### src/rtl/alu_capture_if.sv
// Request/response bus between a requester and the alu_capture block.
interface alu_capture_if;
    logic        req_valid;
    logic        req_ready;
    logic [31:0] req_a;
    logic [31:0] req_b;
    logic [2:0]  req_cmd;
    logic        rsp_valid;
    logic        rsp_ready;
    logic [31:0] rsp_result;
    logic        rsp_carryout;
    logic        rsp_zero;
    logic        rsp_overflow;
    logic        rsp_timeout;
    logic [7:0]  rsp_latency;

    modport master (
        output req_valid, req_a, req_b, req_cmd, rsp_ready,
        input  req_ready, rsp_valid, rsp_result, rsp_carryout, rsp_zero,
               rsp_overflow, rsp_timeout, rsp_latency
    );

    modport slave (
        input  req_valid, req_a, req_b, req_cmd, rsp_ready,
        output req_ready, rsp_valid, rsp_result, rsp_carryout, rsp_zero,
               rsp_overflow, rsp_timeout, rsp_latency
    );
endinterface

### src/rtl/alu_capture.sv
// Registers an ALU request, waits for the ALU output to stay unchanged for
// STABLE_CYCLES samples (or MAX_CYCLES budget), then presents the captured result.

module alu (
    input  logic [31:0] operand_a,
    input  logic [31:0] operand_b,
    input  logic [2:0]  command,
    output logic [31:0] result,
    output logic        carryout,
    output logic        zero,
    output logic        overflow
);
    logic        sub;
    logic [31:0] b_in;
    logic [31:0] sum;
    logic        sum_c;
    logic        sum_v;

    // SUB and SLT share the adder in subtract mode
    assign sub  = (command == 3'd1) || (command == 3'd3);
    assign b_in = sub ? ~operand_b : operand_b;
    assign {sum_c, sum} = {1'b0, operand_a} + {1'b0, b_in} + {32'd0, sub};
    assign sum_v = (operand_a[31] == b_in[31]) && (sum[31] != operand_a[31]);

    always_comb begin
        result   = '0;
        carryout = 1'b0;
        overflow = 1'b0;
        case (command)
            3'd0: begin
                result   = sum;
                carryout = sum_c;
                overflow = sum_v;
            end
            3'd1: begin
                result   = sum;
                carryout = sum_c;
                overflow = sum_v;
            end
            3'd2: result = operand_a ^ operand_b;
            3'd3: result = {31'd0, sum[31] ^ sum_v};
            3'd4: result = operand_a & operand_b;
            3'd5: result = ~(operand_a & operand_b);
            3'd6: result = ~(operand_a | operand_b);
            3'd7: result = operand_a | operand_b;
            default: result = '0;
        endcase
    end

    assign zero = (result == 32'd0);
endmodule

module alu_capture #(
    parameter int unsigned STABLE_CYCLES = 3,
    parameter int unsigned MAX_CYCLES    = 255
) (
    input logic          clk,
    input logic          rst_n,
    alu_capture_if.slave bus
);
    typedef enum logic [1:0] {
        IDLE   = 2'd0,
        SETTLE = 2'd1,
        DONE   = 2'd2
    } state_t;

    state_t      state;
    state_t      state_nx;

    logic [31:0] opa;
    logic [31:0] opb;
    logic [2:0]  cmd;
    logic [7:0]  k;
    logic [7:0]  stable;
    logic [7:0]  chg;
    logic [34:0] prev;
    logic [34:0] snap;

    logic [31:0] alu_result;
    logic        alu_c;
    logic        alu_z;
    logic        alu_v;

    logic        accept;
    logic        settled;
    logic        expired;

    logic [31:0] rsp_result_q;
    logic        rsp_c_q;
    logic        rsp_z_q;
    logic        rsp_v_q;
    logic        rsp_t_q;
    logic [7:0]  rsp_lat_q;

    alu u_alu (
        .operand_a (opa),
        .operand_b (opb),
        .command   (cmd),
        .result    (alu_result),
        .carryout  (alu_c),
        .zero      (alu_z),
        .overflow  (alu_v)
    );

    assign snap = {alu_result, alu_c, alu_z, alu_v};

    always_ff @(posedge clk or negedge rst_n) begin
        if (!rst_n) begin
            state <= IDLE;
        end else begin
            state <= state_nx;
        end
    end

    always_comb begin
        state_nx      = state;
        accept        = 1'b0;
        settled       = 1'b0;
        expired       = 1'b0;
        bus.req_ready = 1'b0;
        bus.rsp_valid = 1'b0;
        case (state)
            IDLE: begin
                bus.req_ready = 1'b1;
                if (bus.req_valid) begin
                    accept   = 1'b1;
                    state_nx = SETTLE;
                end
            end
            SETTLE: begin
                // completion wins over the budget running out on the same edge
                if ((k != 8'd0) && (snap == prev) &&
                    ((stable + 8'd1) == 8'(STABLE_CYCLES))) begin
                    settled = 1'b1;
                end else if (k == 8'(MAX_CYCLES - 1)) begin
                    expired = 1'b1;
                end
                if (settled || expired) begin
                    state_nx = DONE;
                end
            end
            DONE: begin
                bus.rsp_valid = 1'b1;
                if (bus.rsp_ready) begin
                    state_nx = IDLE;
                end
            end
            default: state_nx = IDLE;
        endcase
    end

    always_ff @(posedge clk or negedge rst_n) begin
        if (!rst_n) begin
            opa          <= '0;
            opb          <= '0;
            cmd          <= '0;
            k            <= '0;
            stable       <= '0;
            chg          <= '0;
            prev         <= '0;
            rsp_result_q <= '0;
            rsp_c_q      <= 1'b0;
            rsp_z_q      <= 1'b0;
            rsp_v_q      <= 1'b0;
            rsp_t_q      <= 1'b0;
            rsp_lat_q    <= '0;
        end else if (accept) begin
            opa    <= bus.req_a;
            opb    <= bus.req_b;
            cmd    <= bus.req_cmd;
            k      <= '0;
            stable <= '0;
            chg    <= '0;
        end else if (state == SETTLE) begin
            k <= k + 8'd1;
            if (k == 8'd0) begin
                prev   <= snap;
                stable <= '0;
            end else if (snap == prev) begin
                stable <= stable + 8'd1;
            end else begin
                prev   <= snap;
                stable <= '0;
                chg    <= k;
            end

            if (settled) begin
                {rsp_result_q, rsp_c_q, rsp_z_q, rsp_v_q} <= prev;
                rsp_t_q   <= 1'b0;
                rsp_lat_q <= chg;
            end else if (expired) begin
                {rsp_result_q, rsp_c_q, rsp_z_q, rsp_v_q} <= snap;
                rsp_t_q   <= 1'b1;
                rsp_lat_q <= 8'(MAX_CYCLES);
            end
        end
    end

    assign bus.rsp_result   = rsp_result_q;
    assign bus.rsp_carryout = rsp_c_q;
    assign bus.rsp_zero     = rsp_z_q;
    assign bus.rsp_overflow = rsp_v_q;
    assign bus.rsp_timeout  = rsp_t_q;
    assign bus.rsp_latency  = rsp_lat_q;
endmodule

### src/flat_wrapper.sv
// flat-port wrapper written by rule: the top's interface ports become plain ports
module alu_capture_flat 
#(
    parameter int unsigned STABLE_CYCLES = 3,
    parameter int unsigned MAX_CYCLES    = 255
)
  (clk, rst_n, bus_req_valid, bus_req_a, bus_req_b, bus_req_cmd, bus_rsp_ready, bus_req_ready, bus_rsp_valid, bus_rsp_result, bus_rsp_carryout, bus_rsp_zero, bus_rsp_overflow, bus_rsp_timeout, bus_rsp_latency);
  alu_capture_if bus_i ();
  input logic clk;
  input logic rst_n;
  input wire logic [$bits(bus_i.req_valid)-1:0] bus_req_valid;
  input wire logic [$bits(bus_i.req_a)-1:0] bus_req_a;
  input wire logic [$bits(bus_i.req_b)-1:0] bus_req_b;
  input wire logic [$bits(bus_i.req_cmd)-1:0] bus_req_cmd;
  input wire logic [$bits(bus_i.rsp_ready)-1:0] bus_rsp_ready;
  output wire logic [$bits(bus_i.req_ready)-1:0] bus_req_ready;
  output wire logic [$bits(bus_i.rsp_valid)-1:0] bus_rsp_valid;
  output wire logic [$bits(bus_i.rsp_result)-1:0] bus_rsp_result;
  output wire logic [$bits(bus_i.rsp_carryout)-1:0] bus_rsp_carryout;
  output wire logic [$bits(bus_i.rsp_zero)-1:0] bus_rsp_zero;
  output wire logic [$bits(bus_i.rsp_overflow)-1:0] bus_rsp_overflow;
  output wire logic [$bits(bus_i.rsp_timeout)-1:0] bus_rsp_timeout;
  output wire logic [$bits(bus_i.rsp_latency)-1:0] bus_rsp_latency;
  assign bus_i.req_valid = bus_req_valid;
  assign bus_i.req_a = bus_req_a;
  assign bus_i.req_b = bus_req_b;
  assign bus_i.req_cmd = bus_req_cmd;
  assign bus_i.rsp_ready = bus_rsp_ready;
  assign bus_req_ready = bus_i.req_ready;
  assign bus_rsp_valid = bus_i.rsp_valid;
  assign bus_rsp_result = bus_i.rsp_result;
  assign bus_rsp_carryout = bus_i.rsp_carryout;
  assign bus_rsp_zero = bus_i.rsp_zero;
  assign bus_rsp_overflow = bus_i.rsp_overflow;
  assign bus_rsp_timeout = bus_i.rsp_timeout;
  assign bus_rsp_latency = bus_i.rsp_latency;
  alu_capture #(.STABLE_CYCLES(STABLE_CYCLES), .MAX_CYCLES(MAX_CYCLES)) u_core (.clk(clk), .rst_n(rst_n), .bus(bus_i));
endmodule
### config.mk
export PLATFORM = ihp-sg13g2
export DESIGN_NAME = alu_capture_flat
export DESIGN_NICKNAME = d
export VERILOG_FILES = /design/src/rtl/alu_capture_if.sv /design/src/rtl/alu_capture.sv /design/src/flat_wrapper.sv
export SDC_FILE = /design/constraint.sdc
export NUM_CORES = 1
export LEC_CHECK = 0
export BUFFER_PORTS_ARGS = -buffer_cell sg13g2_buf_2
export CAP_MARGIN = 40
export CORE_MARGIN = 35
export CORE_UTILIZATION = 63
export DETAILED_ROUTE_END_ITERATION = 12
export PLACE_DENSITY = 0.82
export SLEW_MARGIN = 20
export SYNTH_ARGS = -nofsm -noshare
export SYNTH_HDL_FRONTEND = slang
export SYNTH_HIERARCHICAL = 1
export SYNTH_SLANG_ARGS = --single-unit
### constraint.sdc
create_clock -name clk -period 4.4 [get_ports clk]
set_input_delay 0.44 -clock clk [delete_from_list [all_inputs] [get_ports clk]]
set_output_delay 0.44 -clock clk [all_outputs]
set_load 0.02 [all_outputs]
==> results of run 1 <==
-- final timing paths --
check | cells after the start | slack (ps) | to
hold reg to reg | 2 | 310 | u_core/bus.rsp_timeout
max in group asynchronous | 6 | 2950 | u_core/opb[25]
hold / removal | 2 | 240 | u_core/opb[12]
min in group asynchronous | 1 | 300 | u_core/bus.rsp_latency[4]
setup / recovery | 29 | 170 | u_core/bus.rsp_result[9]
setup reg to reg | 29 | 170 | u_core/bus.rsp_result[9]
-- timing repair --
item / in CTS / in global routing
hold buffers: 0 / 0
setup endpoints to repair: 85 / 97
setup buffers: 7 / 72
pin swaps: 4 / 42
gates resized for setup: 3 / 59
cloned: 0 / 0
-- critical path: cells and delay by family, from the launching register on --
kind | cells | cell delay (ps)
XOR/XNOR | 1 | 170
flip-flops | 1 | 210
AND/OR/NAND/NOR | 10 | 1730
buffers and inverters | 9 | 1050
AO/OA/AOI/OAI | 7 | 660
multiplexers | 2 | 280
-- sequential cells by signal (all words and copies together) (netlist names) --
signal	flops
u_core/bus.rsp_carryout	1
u_core/bus.rsp_latency	8
u_core/bus.rsp_overflow	1
u_core/bus.rsp_result	32
u_core/bus.rsp_timeout	1
u_core/bus.rsp_zero	1
u_core/chg	8
u_core/cmd	3
u_core/k	8
u_core/opa	32
u_core/opb	32
u_core/prev	35
u_core/stable	8
u_core/state	2
-- placed cells by master, fill, tap and decap left out, types with 38 or more instances in the layout --
cell type,Yosys,final
sg13g2_buf_2,64,148
sg13g2_nand2b_1,53,52
sg13g2_nor2_1,190,190
sg13g2_buf_8,18,46
sg13g2_or2_1,40,38
sg13g2_a22oi_1,56,56
sg13g2_and2_1,46,45
sg13g2_nand2_1,199,198
sg13g2_a21o_1,57,54
sg13g2_o21ai_1,191,191
sg13g2_mux2_1,177,176
sg13g2_a21oi_1,148,142
sg13g2_a221oi_1,47,47
sg13g2_dfrbpq_1,172,167
sg13g2_buf_1,155,330
sg13g2_xor2_1,39,39
sg13g2_xnor2_1,86,86
sg13g2_inv_1,66,78
sg13g2_nand3_1,84,84
sg13g2_nor4_1,46,44
sg13g2_nand4_1,43,43
sg13g2_nor3_1,60,58
-- synthesized netlist by cell type (40+ instances only) --
master / n / area [sq um]
sg13g2_buf_1: 155 / 1125
sg13g2_nand2b_1: 53 / 480.8
sg13g2_nand4_1: 43 / 468.1
sg13g2_nor3_1: 60 / 544.3
sg13g2_xnor2_1: 86 / 1248
sg13g2_nor2_1: 190 / 1379
sg13g2_inv_1: 66 / 359.3
sg13g2_or2_1: 40 / 362.9
sg13g2_o21ai_1: 191 / 1733
sg13g2_a21oi_1: 148 / 1343
sg13g2_and2_1: 46 / 417.3
sg13g2_dfrbpq_1: 172 / 8426
sg13g2_a22oi_1: 56 / 607.5
sg13g2_a221oi_1: 47 / 682.2
sg13g2_a21o_1: 57 / 723.9
sg13g2_nand3_1: 84 / 762.0
sg13g2_nor4_1: 46 / 500.8
sg13g2_nand2_1: 199 / 1444
sg13g2_mux2_1: 177 / 3211
sg13g2_buf_2: 64 / 580.6
-- metrics by stage --
step / instance area, sq um / power [mW] / utilization, % / setup slack, ps / TNS [ps]
after global routing: 32740 / 12.50 / 71.75 / -65.05 / -577.0
after floorplan: 29370 / 8.023 / - / 680.5 / 0
after CTS: 31920 / 11.24 / 69.96 / 1.857 / 0
after detailed placement: 30280 / 9.490 / 66.37 / -227.7 / -8188
final: 32740 / 11.87 / 71.75 / 169.1 / 0
after global placement: 30270 / 9.242 / 66.36 / 108.7 / 0
-- per-layer routing --
metal	track usage [%]	wire length, microns	vias to the layer above
Metal1	-	-	8327
Metal2	27.73	34040	8348
Metal3	18.42	33380	1447
Metal4	1.143	8945	61
Metal5	0	465	-
-- where the power goes --
| part | total, mW | internal [mW] | switching, mW |
|---|---|---|---|
| clock | 1.65 | 1.09 | 0.562 |
| sequential | 3.11 | 2.75 | 0.360 |
| combinational | 7.11 | 2.81 | 4.30 |
-- kinds of logic (layout without fill, tap and decap cells) --
kind of cell,after synthesis,in the layout
compound gates,505,505
xor+xnor,125,125
simple gates,871,871
flops,172,172
mux,184,184
buf+inv,323,629
-- layout make-up --
| cell class | count | area share, % |
|---|---|---|
| multi-input combinational | 1685 | 55.50 |
| inverter | 66 | 1.097 |
| sequential | 172 | 25.77 |
| clock inverter | 12 | 0.1995 |
| timing repair buffer | 502 | 12.84 |
| clock buffer | 49 | 4.595 |
==> results.json, run 1 <==
{
  "drt_iter0_drc": 1702,
  "die_boundary_width_microns": 285.9,
  "timing_startpoint_of_the_critical_path": "u_core/cmd[0]",
  "maximum_number_of_pins_on_one_net_before_global_route_repair": 17,
  "dr.pass1.iters": 5,
  "timing.setup.critical_path_class": "reg -> reg",
  "fmaxAchievable_ghz": 0.2364,
  "synthCells": 2180,
  "design.die.area_sq_um": 81750,
  "stdcell_count": 2486,
  "critical_path_required_ps": 4660,
  "multi_input_area_sq_um": 18170,
  "hold_ws_ps": 241.8,
  "floorplan.initialDensity_pct": 64.38,
  "grt_overflow": 0,
  "fin_nets": 2547,
  "cts.root.buffer_cell": "sg13g2_buf_8",
  "core.rowCount": 56,
  "tightestPinTransition_ps": 524.6,
  "cts_tree": "built",
  "count_of_inserted_tapcells": 0,
  "power.ir.vdd_worst_v": 0.01022,
  "detailed_place_hpwl_mm": 58.05,
  "dp_cells": 2346,
  "yosysSeqAreaShare_pct": 28.69,
  "mappedNetlistNets": 2251,
  "synth.lib_cells_used.distinct": 37,
  "timing.max_cap.violations": 0,
  "core_area_sq_um": 45620,
  "timing.critical_path.to_type": "register",
  "min_delay_path_class": "in -> reg",
  "htree_levels": 5,
  "synthesis.yosys.warnings": 5,
  "numClockSinks": 172,
  "final.setup_skew_ps": 19.39,
  "reg2reg_start": "u_core/cmd[0]",
  "final_hold_viol_count": 0,
  "status": "finished, violations left",
  "grt_first_pass_wirelength_mm": 113.4,
  "antenna_cells_inserted": 0,
  "grt_pass1_vias": 16315,
  "detail-route-antenna-nets": 0,
  "synth_xor_area_share_pct": 6.178,
  "fill_cells": 2062,
  "cp_slowest_cell": "sg13g2_nand4_1",
  "crit_arrival_ps": 4490,
  "routed_wire_length_per_instance_microns": 30.91,
  "dr_total_vias": 18183,
  "antenna_violations_before_repair": 0,
  "gp_congestion": 0.5568,
  "static-leakage-power_nw": 1033,
  "powerDensity_nw_per_um2": 362.7,
  "max_slew_margin_pct": 79.08,
  "regArea_sq_um": 8435,
  "cts.clk_slew.worst_paths_ps": 30,
  "synth_flop_cell": "sg13g2_dfrbpq_1",
  "muxShareOfSynthArea_pct": 11.41,
  "floorplan.die.height_microns": 285.9,
  "clockBufferDepth": 3,
  "synth_simple_gate_area_share_pct": 26.32,
  "drc_errors": 0,
  "synth.cell_area_sq_um": 29370,
  "cts-buffers-inserted": 49,
  "timing.critical_path.mode_cell": "sg13g2_buf_1",
  "drive_gt1_share_pct": 10.94,
  "slew_violations": 0,
  "total_setup_violations_reported_at_the_end_of_the_flow": 0,
  "io_buffers": 116,
  "timing.final.crit_period_ps": 4231,
  "crit_path_max_fanout": 8,
  "period_share_pct": 96.16,
  "fanout_violations": 1,
  "complex_gate_fraction_of_the_synthesized_area_pct": 17.62,
  "crit_path_start_kind": "register",
  "min-delay-start": "bus_req_b[12]",
  "synth_comb_area_leader": "simple AND/OR/NAND/NOR gates",
  "yosys_register_bits": 172,
  "grt_usage_pct": 11.57,
  "vias_per_cell": 7.314,
  "violations": "fanout limit",
  "synthesis.area_per_instance_sq_um": 13.47,
  "routed_wirelength_mm": 76.84,
  "syn2layout_area_growth_pct": 11.45,
  "worstSkewPairLatency_ps": 390,
  "design.portCount": 117,
  "crit_path_max_incr_delay_ps": 260
}
Note: power is estimated with default switching activity, not from simulation.
==> run 2, diff against run 1 <==
==> constraint.sdc (replaced) <==
create_clock -name clk -period 4.4 [get_ports clk]
set_input_delay 0.88 -clock clk [delete_from_list [all_inputs] [get_ports clk]]
set_output_delay 0.88 -clock clk [all_outputs]
set_load 0.02 [all_outputs]
==> results.json, run 2 (synthesis gave the netlist of run 1 again) <==
{
  "core.rowCount": 56,
  "final_hold_viol_count": 0,
  "hold_ws_ps": 314.6,
  "total_setup_violations_reported_at_the_end_of_the_flow": 0,
  "gp_congestion": 0.5530,
  "drc_errors": 0,
  "maximum_number_of_pins_on_one_net_before_global_route_repair": 17,
  "mostFrequentLayoutCells": "sg13g2_buf_1, sg13g2_nand2_1, sg13g2_o21ai_1, sg13g2_nor2_1, sg13g2_mux2_1",
  "detail-route-antenna-nets": 0,
  "timing.max_cap.violations": 0,
  "largest_register_ff_count": 35,
  "core_area_sq_um": 45620,
  "critical_path_required_ps": 4650,
  "vias_per_cell": 7.352,
  "detailed_place_hpwl_mm": 58.26,
  "grt_util_metal2_pct": 28.82,
  "die_boundary_width_microns": 285.9,
  "drt_iter0_drc": 1778,
  "grt_usage_pct": 11.78,
  "groute.layer.metal4.usage_pct": 1.159,
  "crit_path_start_kind": "register",
  "cts.root.buffer_cell": "sg13g2_buf_8",
  "clockBufferDepth": 3,
  "powerDensity_nw_per_um2": 364.6,
  "max_slew_margin_pct": 80.30,
  "fin_nets": 2552,
  "metal4_wire_len_mm": 10.55,
  "cpLargestDelayFamily": "simple AND/OR/NAND/NOR gates",
  "htree_levels": 5,
  "timing.critical_path.to_type": "register",
  "design.portCount": 117,
  "floorplan.die.height_microns": 285.9,
  "floorplan.initialDensity_pct": 64.38,
  "grt_overflow": 0,
  "grt_first_pass_wirelength_mm": 114.9,
  "numClockSinks": 172,
  "cts.clk_slew.worst_paths_ps": 30,
  "crit_path_max_fanout": 7,
  "static-leakage-power_nw": 1023,
  "fmaxAchievable_ghz": 0.2293,
  "period_share_pct": 99.12,
  "crit_arrival_ps": 4610,
  "design.die.area_sq_um": 81750,
  "register_name_with_the_most_flops": "u_core/prev",
  "final.setup_skew_ps": 18.68,
  "power.ir.vdd_worst_v": 0.01100,
  "stdcell_count": 2491,
  "layout_commonest_cell": "sg13g2_buf_1",
  "slew_violations": 0,
  "cts_tree": "built",
  "tightestPinTransition_ps": 494.0,
  "timing.final.crit_period_ps": 4361,
  "metal3_length_mm": 33.33,
  "grt_pass1_vias": 16314,
  "drive_gt1_share_pct": 10.96,
  "timing.setup.critical_path_class": "reg -> reg",
  "dr.pass1.iters": 5,
  "io_buffers": 116,
  "syn2layout_area_growth_pct": 11.53,
  "min_delay_path_class": "reg -> reg",
  "antenna_cells_inserted": 0,
  "grt_busiest_layer": "Metal2",
  "wl_metal2_mm": 33.73,
  "antenna_violations_before_repair": 0,
  "finalPower_mw": 11.94,
  "worstPathBufferInverterCount": 6,
  "cts-hold-fix-buffers": 0,
  "cp_slowest_cell": "sg13g2_or4_1",
  "count_of_inserted_tapcells": 0,
  "dp_cells": 2347,
  "status": "finished, violations left",
  "cts-buffers-inserted": 49,
  "dr_total_vias": 18314,
  "violations": "fanout limit",
  "routed_wire_length_per_instance_microns": 31.31,
  "worstSkewPairLatency_ps": 390,
  "fanout_violations": 1,
  "routed_wirelength_mm": 77.99,
  "crit_path_max_incr_delay_ps": 220,
  "grt_use_metal3_pct": 18.32
}
## run 2: cell types whose count changed in the layout (fill, tap and decap cells not counted), sizes merged
cell  change
buf       +5
## run 2: layout make-up
| class | count | area (sq um) |
|---|---|---|
| repair buffers | 507 | 4195 |
| fillers | 2107 | 12860 |
| flip-flops and latches | 172 | 8432 |
| multi-input cells | 1685 | 18200 |
| clock buffers | 49 | 1504 |
| clock inverters | 12 | 65.32 |
| inverters | 66 | 359.3 |
## run 2: worst register-to-register path: cells and delay by family (launching register included)
family,cells,stage delay [ps]
simple gates,12,1950
compound gates,5,790
buf+inv,6,740
mux,2,350
flops,1,210
xor+xnor,1,190
## run 2: what timing repair did
action / 4_1_cts / 5_1_grt
resized for setup: 7 / 60
pin swaps: 15 / 56
setup buffers: 22 / 63
endpoints found under the setup margin: 82 / 93
## run 2: worst paths after layout
| check | from | to | depth (start not counted) | slack, ps |
|---|---|---|---|---|
| setup / recovery | u_core/cmd[2] | u_core/prev[2] | 26 | 40 |
| hold / removal | u_core/bus.rsp_result[25] | u_core/bus.rsp_result[25] | 1 | 310 |
| setup reg to reg | u_core/cmd[2] | u_core/prev[2] | 26 | 40 |
| hold reg to reg | u_core/bus.rsp_result[25] | u_core/bus.rsp_result[25] | 1 | 310 |
| max in group asynchronous | rst_n | u_core/opa[26] | 6 | 2530 |
| min in group asynchronous | rst_n | u_core/stable[5] | 2 | 800 |
## run 2: stage by stage
| stage | cell area, sq um | util [%] | setup WS [ps] | setup TNS (ps) |
|---|---|---|---|---|
| after floorplan | 29370 | - | 680.5 | 0 |
| after global placement | 30230 | 66.26 | 118.5 | 0 |
| after detailed placement | 30230 | 66.26 | -96.89 | -1433 |
| after CTS | 32010 | 70.16 | 9.881 | 0 |
| after global routing | 32760 | 71.80 | -135.1 | -5032 |
| final | 32760 | 71.80 | 38.58 | 0 |
## run 2: per-layer routing
metal / part of all wire (%) / vias to the layer above
Metal1: - / 8337
Metal2: 43 / 8300
Metal3: 43 / 1633
Metal4: 14 / 44
Metal5: 0.49 / -
## run 2: power breakdown
group	internal [mW]	total, mW	switching [mW]
clock network	1.09	1.65	0.565
registers	2.75	3.10	0.355
logic	2.80	7.18	4.39
total	6.63	11.9	5.31
==> run 3, diff against run 2 <==
CELL_PAD_IN_SITES_DETAIL_PLACEMENT = 0   (was unset)
CELL_PAD_IN_SITES_GLOBAL_PLACEMENT = 2   (was unset)
CORE_UTILIZATION = 40   (was 63)
==> results.json, run 3 (synthesis gave the netlist of run 1 again) <==
{
  "slew_violations": 0,
  "fmaxAchievable_ghz": 0.2393,
  "register_name_with_the_most_flops": "u_core/prev",
  "core.rowCount": 70,
  "grt_util_metal2_pct": 19.93,
  "final_hold_viol_count": 0,
  "crit_path_max_fanout": 8,
  "grt_first_pass_wirelength_mm": 118.5,
  "rr_worst_depth": 25,
  "pwr-share-clk_pct": 14.0,
  "tightestPinTransition_ps": 624.5,
  "timing_startpoint_of_the_critical_path": "u_core/cmd[0]",
  "layout_commonest_cell": "sg13g2_buf_1",
  "routed_wirelength_mm": 79.28,
  "antenna_violations_before_repair": 0,
  "clockBufferDepth": 3,
  "p_sw_mw": 5.158,
  "io_buffers": 116,
  "gp_congestion": 0.5169,
  "power.share.sequential_pct": 26.4,
  "total_setup_violations_reported_at_the_end_of_the_flow": 0,
  "design.die.area_sq_um": 116300,
  "routed_wire_length_per_instance_microns": 31.88,
  "status": "finished, violations left",
  "crit_arrival_ps": 4450,
  "period_share_pct": 94.98,
  "p_sw_share_pct": 43.79,
  "largest_register_ff_count": 35,
  "fin_nets": 2548,
  "grt_usage_pct": 8.627,
  "design.portCount": 117,
  "worstSkewPairLatency_ps": 390,
  "cts_tree": "built",
  "timing.max_cap.violations": 0,
  "fanout_violations": 1,
  "reg2reg_start": "u_core/cmd[0]",
  "power.ir.vdd_worst_v": 0.01941,
  "drive_gt1_share_pct": 10.86,
  "reg2reg_to": "u_core/prev[14]",
  "grt_busiest_layer": "Metal2",
  "cts-hold-fix-buffers": 0,
  "count_of_inserted_tapcells": 0,
  "htree_levels": 5,
  "cts.root.buffer_cell": "sg13g2_buf_8",
  "cts.clk_slew.worst_paths_ps": 40,
  "floorplan.die.height_microns": 341.0,
  "worst_setup_path_endpoint": "u_core/prev[14]",
  "min_delay_path_class": "reg -> reg",
  "metal4_wire_len_mm": 3.720,
  "grt_pass1_vias": 16423,
  "grt_use_metal3_pct": 14.64,
  "detailed_place_hpwl_mm": 63.41,
  "critical_path_required_ps": 4670,
  "core_area_sq_um": 71630,
  "static-leakage-power_nw": 2581,
  "dr.pass1.iters": 4,
  "share_comb_of_total_power_pct": 59.7,
  "cts-buffers-inserted": 49,
  "mostFrequentLayoutCells": "sg13g2_buf_1, sg13g2_nand2_1, sg13g2_o21ai_1, sg13g2_nor2_1, sg13g2_mux2_1",
  "groute.layer.metal4.usage_pct": 0.4041,
  "timing.setup.critical_path_class": "reg -> reg",
  "numClockSinks": 172,
  "final.setup_skew_ps": 13.65,
  "wl_metal2_mm": 38.40,
  "worst-r2r-setup-slack_ps": 220,
  "syn2layout_area_growth_pct": 11.43,
  "crit_path_start_kind": "register",
  "grt_overflow": 0,
  "dr_total_vias": 16720,
  "antenna_cells_inserted": 0,
  "maximum_number_of_pins_on_one_net_before_global_route_repair": 17,
  "detail-route-antenna-nets": 0,
  "hold_ws_ps": 308.8,
  "max_slew_margin_pct": 75.09,
  "die_boundary_width_microns": 341.0,
  "timing.critical_path.to_type": "register",
  "vias_per_cell": 6.723,
  "drt_iter0_drc": 1039,
  "timing.final.crit_period_ps": 4179,
  "violations": "fanout limit",
  "cell_internal_pwr_mw": 6.617,
  "utilization_pct": 45.69,
  "metal3_length_mm": 36.97,
  "drc_errors": 0,
  "floorplan.initialDensity_pct": 41.00,
  "powerDensity_nw_per_um2": 359.8
}
run 3: how the worst min path moves through the flow:
stage | cells past startpoint | start | slack, ps | endpoint
6_report | 2 | u_core/bus.rsp_timeout | 310 | u_core/bus.rsp_timeout
5_1_grt | 1 | u_core/chg[2] | 300 | u_core/bus.rsp_latency[2]
4_1_cts | 1 | u_core/chg[2] | 310 | u_core/bus.rsp_latency[2]
3_5_place_dp | 2 | u_core/bus.rsp_timeout | 300 | u_core/bus.rsp_timeout
3_3_place_gp | 2 | u_core/bus.rsp_timeout | 300 | u_core/bus.rsp_timeout
2_1_floorplan | 2 | u_core/stable[3] | 290 | u_core/stable[3]
run 3: area by class of cell:
| class | instances | area (sq um) |
|---|---|---|
| multi-input cells | 1685 | 18140 |
| fillers | 4473 | 38900 |
| clock buffers | 49 | 1504 |
| inverters | 66 | 361.1 |
| repair buffers | 503 | 4229 |
| flip-flops and latches | 172 | 8432 |
| clock inverters | 12 | 65.32 |
run 3: what timing repair did:
item | CTS | global route
pin swaps | 11 | 28
setup buffers | 15 | 36
resized for setup | 5 | 32
endpoints found under the setup margin | 85 | 97
run 3: metrics by stage:
step,worst slack [ps],cells,cell area (sq um),TNS (ps),power (mW)
2_1_floorplan,680.5,2180,29370,0,8.023
3_3_place_gp,-117.2,2375,30620,-6306,9.684
3_5_place_dp,-200.6,2375,30620,-10380,9.775
4_1_cts,25.36,2451,32340,0,11.52
5_1_grt,-10.24,2487,32730,-44.69,12.61
6_report,220.8,2487,32730,0,11.78
run 3: power groups by stage:
stage	registers (mW)	clock network [mW]	logic (mW)
final	3.10	1.64	7.03
after global routing	3.16	1.74	7.72
after CTS	3.11	1.66	6.75
after detailed placement	3.12	0	6.65
after global placement	3.11	0	6.57
after floorplan	2.87	0	5.15
run 3: worst max-delay path, cell delays in order, from the launching register on:
cell and delay [ps]:
sg13g2_dfrbpq_2 220, sg13g2_nor2b_2 150, sg13g2_buf_8 110, sg13g2_buf_4 110, sg13g2_buf_2 110, sg13g2_nand4_1 150
sg13g2_and2_1 110, sg13g2_o21ai_1 190, sg13g2_nand3_1 120, sg13g2_o21ai_1 250, sg13g2_mux2_1 220, sg13g2_a21oi_1 90
sg13g2_o21ai_1 150, sg13g2_or2_1 130, sg13g2_or4_1 170, sg13g2_or4_1 180, sg13g2_or4_1 200, sg13g2_nor4_2 140
sg13g2_xnor2_1 160, sg13g2_nand4_1 150, sg13g2_nor4_2 140, sg13g2_nand3_1 170, sg13g2_o21ai_1 220, sg13g2_buf_2 150
sg13g2_buf_8 90, sg13g2_mux2_1 160
run 3: metal layers:
layer	part of all wire, %	vias up
Metal1	-	8329
Metal2	48	7807
Metal4	4.7	10
Metal3	47	574
Metal5	0.24	-
